<file path="src/rtl/cpu_pkg.sv">
// Shared core-side types: interrupt controller FSM encoding and the CSR bit
// position of mie.MEIE.
package cpu_pkg;

  typedef enum logic [1:0] {
    IC_IDLE,
    IC_REQ,
    IC_SERV
  } ic_state_e;

  localparam int MEIE_BIT = 11;

endpackage

</file>
<file path="src/rtl/irq_sync.sv">
// Per-source synchroniser and rising-edge detector; rise fires one cycle per
// synchronised 0->1 transition, SYNC_STAGES+1 clocks after the raw edge.
module irq_sync #(
  parameter int SYNC_STAGES = 2
) (
  input  logic clk,
  input  logic resetn,
  input  logic irq_raw,
  output logic sync_lvl,
  output logic rise
);

  logic [SYNC_STAGES-1:0] chain;
  logic                   sync_d;

  always_ff @(posedge clk or negedge resetn) begin
    if (!resetn) begin
      chain  <= '0;
      sync_d <= 1'b0;
    end else begin
      chain  <= {chain[SYNC_STAGES-2:0], irq_raw};
      sync_d <= chain[SYNC_STAGES-1];
    end
  end

  assign sync_lvl = chain[SYNC_STAGES-1];
  assign rise     = sync_lvl & ~sync_d;

endmodule

</file>
<file path="src/rtl/intr_ctrl.sv">
// Machine-external interrupt controller: latches source edges as pending, grants
// the lowest enabled index, holds the request until acked and retires it on mret.
module intr_ctrl
  import cpu_pkg::*;
#(
  parameter  int NSRC        = 4,
  parameter  int SYNC_STAGES = 2,
  localparam int IDW         = (NSRC > 1) ? $clog2(NSRC) : 1
) (
  input  logic            clk,
  input  logic            resetn,
  input  logic [NSRC-1:0] irq_src,
  input  logic [NSRC-1:0] src_en,
  input  logic            meie,
  input  logic            intr_ack,
  input  logic            mret,
  output logic            interrupt,
  output logic [IDW-1:0]  intr_id,
  output logic [NSRC-1:0] pending,
  output logic            wake
);

  function automatic logic [IDW-1:0] pick_lowest(input logic [NSRC-1:0] req);
    logic [IDW-1:0] id;
    id = '0;
    for (int i = NSRC - 1; i >= 0; i--) begin
      if (req[i]) id = IDW'(i);
    end
    return id;
  endfunction

  logic [NSRC-1:0] rise;
  logic [NSRC-1:0] cand;
  logic            any_cand;
  logic [IDW-1:0]  winner;
  logic [NSRC-1:0] pend_nxt;
  logic            claim;
  logic            requeue;
  logic            int_nxt;

  ic_state_e state, state_nxt;

  for (genvar g = 0; g < NSRC; g++) begin : g_sync
    irq_sync #(.SYNC_STAGES(SYNC_STAGES)) u_sync (
      .clk      (clk),
      .resetn   (resetn),
      .irq_raw  (irq_src[g]),
      .sync_lvl (),
      .rise     (rise[g])
    );
  end

  assign cand     = pending & src_en;
  assign any_cand = |cand;
  assign winner   = pick_lowest(cand);
  assign wake     = any_cand;

  always_ff @(posedge clk or negedge resetn) begin
    if (!resetn) state <= IC_IDLE;
    else         state <= state_nxt;
  end

  // An ack in the same cycle as meie falling wins: the core has already redirected.
  always_comb begin
    state_nxt = state;
    case (state)
      IC_IDLE: if (meie && any_cand) state_nxt = IC_REQ;
      IC_REQ: begin
        if (intr_ack)  state_nxt = IC_SERV;
        else if (!meie) state_nxt = IC_IDLE;
      end
      IC_SERV: if (mret) state_nxt = IC_IDLE;
      default: state_nxt = IC_IDLE;
    endcase
  end

  always_comb begin
    claim   = (state == IC_IDLE) && meie && any_cand;
    requeue = (state == IC_REQ) && !intr_ack && !meie;
    int_nxt = (state == IC_REQ) && !intr_ack && meie;
  end

  // Edge set is applied last so a collision with claim/requeue leaves the bit set.
  always_comb begin
    pend_nxt = pending;
    if (claim)   pend_nxt[winner]  = 1'b0;
    if (requeue) pend_nxt[intr_id] = 1'b1;
    pend_nxt = pend_nxt | rise;
  end

  always_ff @(posedge clk or negedge resetn) begin
    if (!resetn) begin
      pending   <= '0;
      interrupt <= 1'b0;
      intr_id   <= '0;
    end else begin
      pending   <= pend_nxt;
      interrupt <= int_nxt;
      if (claim) intr_id <= winner;
    end
  end

endmodule

</file>
<file path="config.mk">
export PLATFORM = ihp-sg13g2
export DESIGN_NAME = intr_ctrl
export DESIGN_NICKNAME = d
export VERILOG_FILES = /design/src/rtl/cpu_pkg.sv /design/src/rtl/irq_sync.sv /design/src/rtl/intr_ctrl.sv
export SDC_FILE = /design/constraint.sdc
export NUM_CORES = 1
export LEC_CHECK = 0
export CAP_MARGIN = 40
export CORE_AREA = 30 30 93 96
export DETAILED_ROUTE_END_ITERATION = 12
export DIE_AREA = 0 0 123 126
export DONT_BUFFER_PORTS = 1
export GPL_ROUTABILITY_DRIVEN = 1
export HOLD_SLACK_MARGIN = 0.02
export SETUP_SLACK_MARGIN = 0.5
export SLEW_MARGIN = 0
export SYNTH_ARGS = -nofsm -noshare
export SYNTH_HDL_FRONTEND = slang
export SYNTH_SLANG_ARGS = --single-unit
</file>
<file path="constraint.sdc">
create_clock -name clk -period 1.3 [get_ports clk]
set_clock_uncertainty 0.1 [all_clocks]
set_input_delay 0.13 -clock clk [delete_from_list [all_inputs] [get_ports clk]]
set_output_delay 0.13 -clock clk [all_outputs]
set_load 0.005 [all_outputs]
</file>
==> results of run 1 <==
[per-layer routing]
metal / vias to the layer above / wire, um
Metal4: 0 / 177
Metal2: 247 / 1290
Metal5: - / 0
Metal3: 26 / 1230
Metal1: 285 / -
[cell usage after synthesis]
master | count | area [sq um]
sg13g2_nor3_1 | 2 | 18.14
sg13g2_nor2_1 | 1 | 7.258
sg13g2_nand3_1 | 5 | 45.36
sg13g2_a22oi_1 | 7 | 75.94
sg13g2_nor3_2 | 1 | 16.33
sg13g2_dfrbpq_1 | 21 | 1029
sg13g2_o21ai_1 | 5 | 45.36
sg13g2_nor4_1 | 1 | 10.89
sg13g2_nand3b_1 | 1 | 12.70
sg13g2_nand2_1 | 8 | 58.06
sg13g2_nand4_1 | 1 | 10.89
sg13g2_mux2_1 | 1 | 18.14
sg13g2_nand2b_1 | 5 | 45.36
sg13g2_inv_1 | 7 | 38.10
[report_power, final]
part / internal, W / switching (W)
combinational: 0.0000951 / 0.0000871
sequential: 0.000987 / 0.0000836
clock: 0.0000838 / 0.000138
total: 0.00117 / 0.000309
[worst min-delay path by stage]
| stage | startpoint | end | slack (ns) | depth (start not counted) |
|---|---|---|---|---|
| detailed placement | irq_src[0] | g_sync[0].u_sync.chain[0] | 0.06 | 0 |
| global route | resetn | g_sync[0].u_sync.chain[0] | -0.1 | 0 |
| finish | resetn | g_sync[0].u_sync.sync_d | -0.07 | 0 |
| global placement | irq_src[0] | g_sync[0].u_sync.chain[0] | 0.06 | 0 |
| CTS | resetn | g_sync[0].u_sync.chain[0] | -0.07 | 0 |
| floorplan | irq_src[0] | g_sync[0].u_sync.chain[0] | 0.06 | 0 |
[cell type report]
type                       count  area share, %
inverter                       7          2.355
clock inverter                 3         0.9636
multi-input combinational     38          23.98
sequential                    21          61.13
clock buffer                   5          2.677
timing repair buffer          12          8.886
[registers in the layout (all words and copies together), names as in the netlist]
register / count
g_sync.u_sync.chain: 8
pending: 4
intr_id: 2
interrupt: 1
state: 2
g_sync.u_sync.sync_d: 4
[layout by cell type, fill, tap and decap left out, types with 5 or more instances in the layout]
cell	n
sg13g2_o21ai_1	5
sg13g2_dfrbpq_1	17
sg13g2_nand3_1	5
sg13g2_buf_2	5
sg13g2_dlygate4sd3_1	7
sg13g2_inv_1	9
sg13g2_a22oi_1	7
sg13g2_nand2_1	6
sg13g2_buf_1	5
[logic make-up after synthesis]
family	count (synthesis)
buffers and inverters	7
multiplexers	1
flip-flops	21
AND/OR/NAND/NOR	25
AO/OA/AOI/OAI	12
[worst reg2reg max path: cells and delay by family (launching register included)]
family	cells	stage delay, ns
compound gates	2	0.27
flops	1	0.23
simple gates	2	0.22
[per-stage QoR]
step | instance area [sq um] | power [W] | std cells
2_1_floorplan | 1437 | 0.001154 | 66
6_report | 1695 | 0.001475 | 86
5_1_grt | 1695 | 0.001541 | 86
3_5_place_dp | 1437 | 0.001209 | 66
3_3_place_gp | 1437 | 0.001203 | 66
4_1_cts | 1673 | 0.001467 | 84
[timing repair]
| action | 4_1_cts | 5_1_grt |
|---|---|---|
| setup buffers | 3 | 2 |
| gates resized for setup | 8 | 2 |
| endpoints found under the hold margin | 29 | 25 |
| pin swaps | 5 | 5 |
| setup endpoints to repair | 7 | 9 |
==> metrics.txt, run 1 <==
# TYPE chip_impl_metric gauge
chip_impl_info{name="crit_path_end_kind",value="flop"} 1
chip_impl_metric{name="antenna_found_initial",unit=""} 0
chip_impl_info{name="violated_checks",value="negative hold slack"} 1
chip_impl_metric{name="max_fanout_on_critical_path",unit=""} 5
chip_impl_metric{name="gr-usage-metal4",unit="%"} 0
chip_impl_info{name="r2r_start",value="pending[0]"} 1
chip_impl_metric{name="synth-simple-area-share",unit="%"} 15.72
chip_impl_metric{name="final_nets",unit=""} 98
chip_impl_metric{name="viasPerCell",unit=""} 6.488
chip_impl_metric{name="via_count",unit=""} 558
chip_impl_metric{name="drt_iter0_markers",unit=""} 77
chip_impl_metric{name="synthCells",unit=""} 66
chip_impl_metric{name="clock.fmax",unit="MHz"} 1060
chip_impl_metric{name="syn-mean-instance-area",unit="sq um"} 21.69
chip_impl_info{name="path_cells",value="a22oi_1, nand3_1, o21ai_1, nand3_1"} 1
chip_impl_metric{name="maximum_vdd_ir_drop",unit="mV"} 5.555
chip_impl_metric{name="pins_over_their_fanout_limit",unit=""} 0
chip_impl_metric{name="synth-warning-count",unit=""} 1
chip_impl_metric{name="final_hold_viol_count",unit=""} 22
chip_impl_metric{name="fp.dieArea",unit="sq mm"} 0.01550
chip_impl_metric{name="cts_num_sinks",unit=""} 21
chip_impl_info{name="clockRootBuffer",value="sg13g2_buf_2"} 1
chip_impl_metric{name="max-clock-path-buffers",unit=""} 2
chip_impl_info{name="startpoint",value="pending[0]"} 1
chip_impl_info{name="most_used_layer_global_route",value="Metal2"} 1
chip_impl_info{name="critical_path_class",value="reg -> reg"} 1
chip_impl_metric{name="fin_setup_tns",unit="ns"} 0
chip_impl_metric{name="clkTransAtPathRegs",unit="ns"} 0.07
chip_impl_metric{name="max_slew.worst_pin.slew",unit="ns"} 0.1744
chip_impl_metric{name="ys_ff_latch",unit=""} 21
chip_impl_metric{name="global_route.overflow_total",unit=""} 0
chip_impl_metric{name="synth_nets",unit=""} 79
chip_impl_info{name="crit_path_start_kind",value="flop"} 1
chip_impl_metric{name="wl",unit="mm"} 2.698
chip_impl_metric{name="ioPinCount",unit=""} 21
chip_impl_metric{name="leakage",unit="nW"} 154.7
chip_impl_metric{name="finalWorstPathRequiredPeriod",unit="ns"} 0.9433
chip_impl_metric{name="multiInputGateArea",unit="sq um"} 406.4
chip_impl_metric{name="wl_per_cell",unit="um"} 31.37
chip_impl_metric{name="fill_cells",unit=""} 231
chip_impl_metric{name="cts_made_buffers",unit=""} 5
chip_impl_metric{name="std_cell_core_area",unit="sq mm"} 0.004010
chip_impl_metric{name="cts_hold_buffers",unit=""} 7
chip_impl_metric{name="final_antenna_net_count",unit=""} 0
chip_impl_metric{name="floorplan.die.width",unit="um"} 123
chip_impl_metric{name="path_buf_inv",unit=""} 0
chip_impl_metric{name="post_route_cells_drive_above_1_share",unit="%"} 20.93
chip_impl_info{name="combinational_family_with_the_most_area_after_synthesis",value="simple AND/OR/NAND/NOR gates"} 1
chip_impl_metric{name="maximum_number_of_pins_on_one_net_before_global_route_repair",unit=""} 22
chip_impl_info{name="path_delay_family",value="compound AO/OA/AOI/OAI gates"} 1
chip_impl_metric{name="diodes",unit=""} 0
chip_impl_metric{name="synth-compound-area-share",unit="%"} 8.475
chip_impl_metric{name="chipHeight",unit="um"} 126
chip_impl_metric{name="std_cell_rows",unit=""} 17
chip_impl_metric{name="setup_viol_count_final",unit=""} 0
chip_impl_metric{name="final.hold.worst_slack",unit="ns"} -0.07001
chip_impl_metric{name="clock_latency_on_the_worst_skew_pair",unit="ns"} 0.19
chip_impl_metric{name="global_placer_s_final_weighted_congestion",unit=""} 0.5092
chip_impl_metric{name="postLayoutSetupSlackWorst",unit="ns"} 0.3567
chip_impl_info{name="r2r-end",value="pending[3]"} 1
chip_impl_metric{name="post_synth_mux_area_share",unit="%"} 1.268
chip_impl_metric{name="final_util",unit="%"} 42.26
chip_impl_metric{name="grt_pass1_wl",unit="mm"} 3.895
chip_impl_metric{name="crit_path_max_incr_delay",unit="ns"} 0.23
chip_impl_metric{name="timing.critical_path.arrival",unit="ns"} 0.91
chip_impl_info{name="tritoncts",value="built"} 1
chip_impl_metric{name="synth_seq_area_share",unit="%"} 71.88
chip_impl_info{name="setup_repair_after_global_routing_missed_its_margin",value="true"} 1
chip_impl_metric{name="taps",unit=""} 0
chip_impl_metric{name="final_max_slew_viol_count",unit=""} 0
chip_impl_metric{name="r2r_slack",unit="ns"} 0.36
chip_impl_info{name="worstSetupEndpoint",value="pending[3]"} 1
chip_impl_info{name="critPathSlowestCell",value="sg13g2_dfrbpq_2"} 1
chip_impl_metric{name="synth-xor-area-share",unit="%"} 0
chip_impl_info{name="hold_path.class",value="in -> async"} 1
chip_impl_metric{name="start_util",unit="%"} 35.70
chip_impl_metric{name="power-per-cell-area",unit="mW/mm^2"} 870.6
chip_impl_metric{name="global_route.usage.total",unit="%"} 2.506
chip_impl_metric{name="max-slew-margin-rel",unit="%"} 93.04
chip_impl_metric{name="worst_ep_required_time",unit="ns"} 1.27
chip_impl_metric{name="vias_in_the_first_global_route",unit=""} 548
chip_impl_metric{name="post-route-drc-count",unit=""} 0
chip_impl_metric{name="timing.final.crit_share",unit="%"} 72.56
chip_impl_metric{name="worstRegToRegCells",unit=""} 4
chip_impl_info{name="worst_path_most_repeated_cell",value="sg13g2_nand3_1"} 1
chip_impl_metric{name="netlist_area",unit="sq mm"} 0.001432
chip_impl_metric{name="metal2_usage",unit="%"} 6.065
chip_impl_metric{name="flow.area_growth_from_synthesis",unit="%"} 18.38
chip_impl_metric{name="buffer_ports.inserted",unit=""} 0
chip_impl_metric{name="placement_setup_slack",unit="ns"} 0.3414
chip_impl_metric{name="drv.max_cap_violation_count",unit=""} 0
chip_impl_metric{name="cts-htree-levels",unit=""} 2
chip_impl_metric{name="grt_use_metal3",unit="%"} 4.187
chip_impl_info{name="outcome",value="finished with violations"} 1
chip_impl_metric{name="drt-pass1-iter-count",unit=""} 4
chip_impl_metric{name="detailed_place_hpwl",unit="mm"} 1.970
chip_impl_metric{name="critical_path_depth",unit=""} 4
chip_impl_metric{name="synth.distinct_cells",unit=""} 14
chip_impl_metric{name="ff_latch_area",unit="sq mm"} 0.001036
(Power assumes the default switching activity.)
==> run 2: changes to the inputs <==
- clock period: 1.3 -> 1 ns (I/O delays scaled with it)
==> run 2 against run 1 <==
Compared with the run above: the run still ends with negative hold slack unresolved; combinational power rose by 130%; register-to-register slack got worse by 0.31 ns; sequential power rose by 27%; worst setup slack got worse by 0.31 ns; utilization rose by 2.8 points; sequential share of layout area fell by 3.5 points; cell area rose by 6.6%; first-iteration DRC count fell by 26%; wire length rose by 11%; power rose by 40%.
==> metrics.txt, run 2 (same netlist as run 1, synthesis figures left out) <==
# TYPE chip_impl_metric gauge
chip_impl_info{name="setup_repair_after_global_routing_missed_its_margin",value="true"} 1
chip_impl_metric{name="r2r_slack",unit="ns"} 0.05
chip_impl_info{name="largest_registers",value="g_sync.u_sync.chain x8, g_sync.u_sync.sync_d x4, pending x4"} 1
chip_impl_info{name="critical_path_class",value="reg -> reg"} 1
chip_impl_info{name="violated_checks",value="negative hold slack"} 1
chip_impl_metric{name="global_route.usage.total",unit="%"} 2.712
chip_impl_info{name="timing.hold.worst_endpoint",value="interrupt"} 1
chip_impl_info{name="crit_path_end_kind",value="flop"} 1
chip_impl_metric{name="clock_latency_on_the_worst_skew_pair",unit="ns"} 0.20
chip_impl_metric{name="grt_pass1_wl",unit="mm"} 4.327
chip_impl_metric{name="design_area",unit="sq mm"} 0.001807
chip_impl_metric{name="fp.dieArea",unit="sq mm"} 0.01550
chip_impl_metric{name="final_util",unit="%"} 45.07
chip_impl_metric{name="detailed_place_hpwl",unit="mm"} 1.894
chip_impl_info{name="outcome",value="finished with violations"} 1
chip_impl_metric{name="final_antenna_net_count",unit=""} 0
chip_impl_metric{name="chipHeight",unit="um"} 126
chip_impl_metric{name="diodes",unit=""} 0
chip_impl_metric{name="layout.cells.non_filler",unit=""} 97
chip_impl_metric{name="dr_wl_metal3",unit="mm"} 1.207
chip_impl_metric{name="power-per-cell-area",unit="mW/mm^2"} 1146
chip_impl_metric{name="final_nets",unit=""} 109
chip_impl_metric{name="std_cell_core_area",unit="sq mm"} 0.004010
chip_impl_metric{name="timing.final.crit_share",unit="%"} 94.96
chip_impl_metric{name="worstRegToRegCells",unit=""} 4
chip_impl_metric{name="cts_num_sinks",unit=""} 21
chip_impl_metric{name="clock.fmax",unit="MHz"} 1053
chip_impl_metric{name="final_max_slew_viol_count",unit=""} 0
chip_impl_metric{name="post_route_cells_drive_above_1_share",unit="%"} 29.90
chip_impl_metric{name="cts_made_buffers",unit=""} 5
chip_impl_metric{name="whs_path_depth",unit=""} 1
chip_impl_metric{name="viasPerCell",unit=""} 5.959
chip_impl_metric{name="max_slew.worst_pin.slew",unit="ns"} 0.1720
chip_impl_metric{name="setup_viol_count_final",unit=""} 0
chip_impl_info{name="tritoncts",value="built"} 1
chip_impl_metric{name="post-route-drc-count",unit=""} 0
chip_impl_metric{name="final.hold.worst_slack",unit="ns"} -0.1484
chip_impl_metric{name="maximum_number_of_pins_on_one_net_before_global_route_repair",unit=""} 22
chip_impl_metric{name="dpl.cell_count",unit=""} 71
chip_impl_metric{name="leakage",unit="nW"} 145.7
chip_impl_metric{name="clkTransAtPathRegs",unit="ns"} 0.07
chip_impl_metric{name="floorplan.die.width",unit="um"} 123
chip_impl_metric{name="start_util",unit="%"} 35.70
chip_impl_metric{name="largest_register_ff_count",unit=""} 8
chip_impl_metric{name="vias_in_the_first_global_route",unit=""} 617
chip_impl_metric{name="wl_per_cell",unit="um"} 30.85
chip_impl_info{name="crit_path_start_kind",value="flop"} 1
chip_impl_metric{name="global_route.overflow_total",unit=""} 0
chip_impl_metric{name="place_area",unit="sq mm"} 0.001484
chip_impl_metric{name="drt-pass1-iter-count",unit=""} 4
chip_impl_metric{name="cts-htree-levels",unit=""} 2
chip_impl_info{name="r2r-end",value="pending[3]"} 1
chip_impl_metric{name="flow.area_growth_from_synthesis",unit="%"} 26.24
chip_impl_info{name="largest_register",value="g_sync.u_sync.chain"} 1
chip_impl_info{name="hold_path_startpoint",value="intr_ack"} 1
chip_impl_metric{name="max-slew-margin-rel",unit="%"} 93.14
chip_impl_metric{name="global_placer_s_final_weighted_congestion",unit=""} 0.5033
chip_impl_metric{name="wl_metal4",unit="um"} 18
chip_impl_metric{name="drt_iter0_markers",unit=""} 57
chip_impl_metric{name="antenna_found_initial",unit=""} 0
chip_impl_info{name="layout_commonest_cell",value="sg13g2_dfrbpq_1"} 1
chip_impl_metric{name="power.total",unit="W"} 0.002071
chip_impl_metric{name="max_fanout_on_critical_path",unit=""} 3
chip_impl_info{name="hold_path.class",value="in -> reg"} 1
chip_impl_metric{name="drv.max_cap_violation_count",unit=""} 0
chip_impl_metric{name="metal2Wirelength",unit="mm"} 1.767
chip_impl_metric{name="worst_ep_required_time",unit="ns"} 0.99
chip_impl_metric{name="std_cell_rows",unit=""} 17
chip_impl_info{name="commonest_cells_after_routing_fill_and_taps_aside",value="sg13g2_dfrbpq_1 (14), sg13g2_inv_1 (10), sg13g2_buf_2 (10), sg13g2_buf_1 (10)"} 1
chip_impl_metric{name="timing.critical_path.arrival",unit="ns"} 0.94
chip_impl_metric{name="cts_hold_buffers",unit=""} 4
chip_impl_metric{name="buffer_ports.inserted",unit=""} 0
chip_impl_info{name="clockRootBuffer",value="sg13g2_buf_2"} 1
chip_impl_metric{name="maximum_vdd_ir_drop",unit="mV"} 8.297
chip_impl_metric{name="ioPinCount",unit=""} 21
chip_impl_metric{name="taps",unit=""} 0
chip_impl_metric{name="via_count",unit=""} 578
chip_impl_metric{name="fill_cells",unit=""} 249
chip_impl_metric{name="pins_over_their_fanout_limit",unit=""} 0
chip_impl_info{name="r2r_start",value="pending[0]"} 1
chip_impl_metric{name="finalWorstPathRequiredPeriod",unit="ns"} 0.9496
chip_impl_metric{name="max-clock-path-buffers",unit=""} 2
chip_impl_metric{name="wl",unit="mm"} 2.992
chip_impl_metric{name="final_hold_viol_count",unit=""} 27
-- run 2: cell count changes in the layout (fill, tap and decap cells not counted), sizes merged --
cell / delta
dlygate4sd3: -3
buf: +14
-- run 2: worst max path at each step --
stage,from,endpoint,slack [ns]
4_1_cts,pending[3],wake,0.07
2_1_floorplan,pending[0],intr_id[0],0.18
3_3_place_gp,state[1],pending[0],0.05
3_5_place_dp,state[1],pending[0],0.03
5_1_grt,pending[1],pending[2],-0.01
6_report,pending[0],pending[3],0.05
-- run 2: power breakdown --
part           switching (W)  internal (W)  total, W
combinational       0.000193      0.000225  0.000419
clock               0.000185      0.000109  0.000294
sequential         0.0000688       0.00129   0.00136
total               0.000447       0.00162   0.00207
-- run 2: layout make-up --
type | instances | area [sq um] | area share, %
clock inverters | 3 | 16.33 | 0.9036
clock buffers | 5 | 45.36 | 2.510
flip-flops and latches | 21 | 1041 | 57.63
inverters | 7 | 38.10 | 2.108
multi-input cells | 38 | 406.4 | 22.49
repair buffers | 23 | 259.5 | 14.36
-- run 2: metal layers --
| layer | global-route usage, % | part of all wire (%) | vias to the layer above |
|---|---|---|---|
| Metal4 | 0 | 0.60 | 0 |
| Metal3 | 4.232 | 40 | 4 |
| Metal2 | 6.961 | 59 | 268 |
| Metal1 | - | - | 306 |
| Metal5 | 0 | 0 | - |
-- run 2: metrics by stage --
| stage | TNS (ns) | setup slack, ns |
|---|---|---|
| after floorplan | 0 | 0.1764 |
| after global placement | 0 | 0.04874 |
| after detailed placement | 0 | 0.02880 |
| after CTS | 0 | 0.07242 |
| after global routing | -0.01857 | -0.01358 |
| final | 0 | 0.05035 |
-- run 2: timing repair --
item,CTS,global route
hold endpoints to repair,34,29
setup endpoints to repair,17,17
setup buffers,11,3
gates cloned,0,0
gates resized for setup,9,11
pin swaps,9,12
-- run 2: worst max-delay path, stage by stage, from the launching register on --
cell	delay, ns
sg13g2_dfrbpq_2	0.20
sg13g2_a22oi_1	0.15
sg13g2_nand3_1	0.18
sg13g2_o21ai_1	0.13
sg13g2_nand3_1	0.08
==> run 3: changes to the inputs <==
- ABC_AREA: unset -> 1
==> run 3 against run 2 <==
Compared with the run above: the run still ends with negative hold slack unresolved; synthesized cell count grew 15%; wire length shrank 16%; flip-flop and latch count is the same; utilization down 1.5 points; critical path type unchanged; largest cell class unchanged.
==> metrics.txt, run 3 <==
# TYPE chip_impl_metric gauge
chip_impl_info{name="outcome",value="finished with violations"} 1
chip_impl_info{name="violated_checks",value="negative hold slack"} 1
chip_impl_metric{name="chipHeight",unit="um"} 126
chip_impl_info{name="hold_path.class",value="in -> reg"} 1
chip_impl_metric{name="via_count",unit=""} 554
chip_impl_metric{name="floorplan.die.width",unit="um"} 123
chip_impl_metric{name="netlist_area",unit="sq mm"} 0.001482
chip_impl_metric{name="maximum_number_of_pins_on_one_net_before_global_route_repair",unit=""} 22
chip_impl_metric{name="cts_made_buffers",unit=""} 5
chip_impl_metric{name="drt_iter0_markers",unit=""} 26
chip_impl_metric{name="global_route.usage.total",unit="%"} 2.493
chip_impl_metric{name="start_util",unit="%"} 36.97
chip_impl_metric{name="clkTransAtPathRegs",unit="ns"} 0.06
chip_impl_metric{name="antenna_found_initial",unit=""} 0
chip_impl_info{name="yosys-top-cells-count",value="sg13g2_dfrbpq_1 (21), sg13g2_inv_1 (12), sg13g2_nand2_1 (12), sg13g2_nand2_2 (6), sg13g2_o21ai_1 (5)"} 1
chip_impl_info{name="crit_path_start_kind",value="flop"} 1
chip_impl_metric{name="power_frac_clock",unit="%"} 14.4
chip_impl_metric{name="largest_register_ff_count",unit=""} 8
chip_impl_metric{name="max_slew.worst_pin.slew",unit="ns"} 0.1517
chip_impl_metric{name="max-slew-margin-rel",unit="%"} 93.95
chip_impl_metric{name="taps",unit=""} 0
chip_impl_metric{name="global_route.overflow_total",unit=""} 0
chip_impl_metric{name="fp.dieArea",unit="sq mm"} 0.01550
chip_impl_metric{name="std_cell_rows",unit=""} 17
chip_impl_metric{name="max_fanout_on_critical_path",unit=""} 3
chip_impl_info{name="critical_path_class",value="reg -> reg"} 1
chip_impl_metric{name="timing.final.crit_share",unit="%"} 91.85
chip_impl_metric{name="dpl.cell_count",unit=""} 76
chip_impl_metric{name="vias_in_the_first_global_route",unit=""} 547
chip_impl_metric{name="layout.cells.non_filler",unit=""} 101
chip_impl_metric{name="std_cell_core_area",unit="sq mm"} 0.004010
chip_impl_metric{name="internal_power",unit="W"} 0.001534
chip_impl_metric{name="buffer_ports.inserted",unit=""} 0
chip_impl_metric{name="wl",unit="mm"} 2.526
chip_impl_metric{name="metal2Wirelength",unit="mm"} 1.294
chip_impl_metric{name="worst_ep_required_time",unit="ns"} 0.97
chip_impl_metric{name="final_max_slew_viol_count",unit=""} 0
chip_impl_metric{name="global_placer_s_final_weighted_congestion",unit=""} 0.5157
chip_impl_metric{name="cts-htree-levels",unit=""} 2
chip_impl_metric{name="flow.area_growth_from_synthesis",unit="%"} 17.87
chip_impl_metric{name="pwr-share-seq",unit="%"} 71.3
chip_impl_info{name="synth_top_cells_by_area",value="sg13g2_dfrbpq_1 (69%), sg13g2_nand2_1 (5.9%), sg13g2_inv_1 (4.4%)"} 1
chip_impl_metric{name="wl_per_cell",unit="um"} 25.01
chip_impl_metric{name="diodes",unit=""} 0
chip_impl_info{name="setup_repair_after_global_routing_missed_its_margin",value="true"} 1
chip_impl_metric{name="cts_hold_buffers",unit=""} 4
chip_impl_metric{name="max-clock-path-buffers",unit=""} 2
chip_impl_metric{name="timing.critical_path.arrival",unit="ns"} 0.89
chip_impl_metric{name="synthDominantCellAreaShare",unit="%"} 69.41
chip_impl_metric{name="final_hold_viol_count",unit=""} 26
chip_impl_info{name="synth_top_flop_cell",value="sg13g2_dfrbpq_1"} 1
chip_impl_info{name="r2r_start",value="state[1]"} 1
chip_impl_info{name="largest_register",value="g_sync.u_sync.chain"} 1
chip_impl_info{name="post-synth-top-count-cell",value="sg13g2_dfrbpq_1"} 1
chip_impl_metric{name="ys_ff_latch",unit=""} 21
chip_impl_metric{name="synthCells",unit=""} 76
chip_impl_metric{name="clock.fmax",unit="MHz"} 1089
chip_impl_info{name="startpoint",value="state[1]"} 1
chip_impl_metric{name="final_nets",unit=""} 113
chip_impl_info{name="clockRootBuffer",value="sg13g2_buf_2"} 1
chip_impl_metric{name="post_route_cells_drive_above_1_share",unit="%"} 29.70
chip_impl_metric{name="cts_num_sinks",unit=""} 21
chip_impl_info{name="crit_path_end_kind",value="flop"} 1
chip_impl_metric{name="synth.distinct_cells",unit=""} 16
chip_impl_metric{name="synth_seq_area_share",unit="%"} 69.41
chip_impl_metric{name="setup_viol_count_final",unit=""} 0
chip_impl_metric{name="synth-warning-count",unit=""} 1
chip_impl_metric{name="net-switching-power",unit="W"} 0.0004243
chip_impl_metric{name="ioPinCount",unit=""} 21
chip_impl_metric{name="final_antenna_net_count",unit=""} 0
chip_impl_info{name="top_signal_layer_used",value="Metal4"} 1
chip_impl_metric{name="finalWorstPathRequiredPeriod",unit="ns"} 0.9185
chip_impl_metric{name="detailed_place_hpwl",unit="mm"} 1.962
chip_impl_metric{name="post-route-drc-count",unit=""} 0
chip_impl_info{name="synth_top_cell_by_area",value="sg13g2_dfrbpq_1"} 1
chip_impl_metric{name="power.combinational.fraction",unit="%"} 14.4
chip_impl_info{name="tritoncts",value="built"} 1
chip_impl_info{name="largest_registers",value="g_sync.u_sync.chain x8, g_sync.u_sync.sync_d x4, pending x4"} 1
chip_impl_metric{name="dr_wl_metal3",unit="mm"} 1.203
chip_impl_info{name="commonest_cells_after_routing_fill_and_taps_aside",value="sg13g2_inv_1 (15), sg13g2_dfrbpq_1 (13), sg13g2_buf_1 (13)"} 1
chip_impl_metric{name="final.hold.worst_slack",unit="ns"} -0.1344
chip_impl_metric{name="drt-pass1-iter-count",unit=""} 4
chip_impl_metric{name="viasPerCell",unit=""} 5.485
chip_impl_metric{name="power-per-cell-area",unit="mW/mm^2"} 1121
chip_impl_metric{name="fin_setup_tns",unit="ns"} 0
chip_impl_metric{name="synth_nets",unit=""} 89
chip_impl_metric{name="wl_metal4",unit="um"} 28
chip_impl_metric{name="drv.max_cap_violation_count",unit=""} 0
chip_impl_metric{name="syn-mean-instance-area",unit="sq um"} 19.50
chip_impl_metric{name="pins_over_their_fanout_limit",unit=""} 0
chip_impl_metric{name="leakage",unit="nW"} 151.7
chip_impl_metric{name="clock_latency_on_the_worst_skew_pair",unit="ns"} 0.19
chip_impl_metric{name="maximum_vdd_ir_drop",unit="mV"} 12.37
chip_impl_metric{name="power.share.switching",unit="%"} 21.67
chip_impl_info{name="layout_commonest_cell",value="sg13g2_inv_1"} 1
chip_impl_info{name="hold_path_startpoint",value="intr_ack"} 1
chip_impl_metric{name="grt_pass1_wl",unit="mm"} 3.931
run 3: changes by cell type in the layout (fill, tap and decap cells not counted), moves of 3 or more:
cell | previous run | this run
sg13g2_buf_2 | 10 | 5
sg13g2_nand2_2 | 2 | 10
sg13g2_buf_1 | 10 | 13
sg13g2_nand2b_1 | 4 | 1
sg13g2_a22oi_1 | 7 | 4
sg13g2_inv_1 | 10 | 15
run 3: final timing paths:
kind / end / slack, ns / cells after the start
worst min-delay path: interrupt / -0.13 / 1
worst max register to register: pending[2] / 0.08 / 6
worst max-delay path: pending[2] / 0.08 / 6
worst min register to register: g_sync[0].u_sync.chain[1] / 0.10 / 0
min in group asynchronous: pending[0] / -0.10 / 0
max in group asynchronous: interrupt / 0.87 / 0
run 3: metal layers:
| metal | global-route usage, % | vias up |
|---|---|---|
| Metal1 | - | 305 |
| Metal2 | 5.796 | 240 |
| Metal3 | 4.345 | 9 |
| Metal4 | 0 | 0 |
| Metal5 | 0 | - |
run 3: cell families after synthesis:
| kind of cell | Yosys count | share of synthesized area (%) |
|---|---|---|
| simple gates | 30 | 17.63 |
| flops | 21 | 69.41 |
| buf+inv | 15 | 6.365 |
| compound gates | 10 | 6.600 |
run 3: worst max-delay path, cell delays in order (launching register included):
cell             delay (ns)
sg13g2_dfrbpq_2        0.21
sg13g2_inv_4           0.03
sg13g2_buf_1           0.06
sg13g2_nand4_1         0.14
sg13g2_nor2_1          0.12
sg13g2_a22oi_1         0.09
sg13g2_nand2_1         0.06
run 3: stage by stage:
step                      setup slack [ns]  hold slack (ns)  total power (W)  area, sq um  util [%]
after floorplan                     0.1803          0.03223         0.001535         1502         -
after global placement              0.1007          0.03254         0.001602         1502     37.47
after detailed placement           0.07437          0.03254         0.001615         1502     37.47
after CTS                          0.09244          -0.1455         0.001956         1716     42.81
after global routing               0.01186          -0.1568         0.002056         1747     43.57
final                              0.08148          -0.1344         0.001958         1747     43.57
run 3: cell type report:
cell class,instances,area (sq um)
flip-flops and latches,21,1043
multi-input cells,40,388.3
repair buffers,17,159.7
clock buffers,5,45.36
clock inverters,3,16.33
inverters,15,94.35
fillers,231,2263
run 3: power by group through the flow:
stage                     Clock, W  Combinational, W  Sequential, W
after floorplan                  0          0.000168        0.00137
after global placement           0          0.000198        0.00140
after detailed placement         0          0.000207        0.00141
after CTS                 0.000295          0.000263        0.00140
after global routing      0.000320          0.000322        0.00141
final                     0.000281          0.000281        0.00140
run 3: timing repair:
item                       in CTS  in global routing
hold endpoints to repair       31                 27
pin swaps                      13                 10
gates resized for setup         3                  5
setup buffers                  11                  2
setup endpoints to repair      17                 17
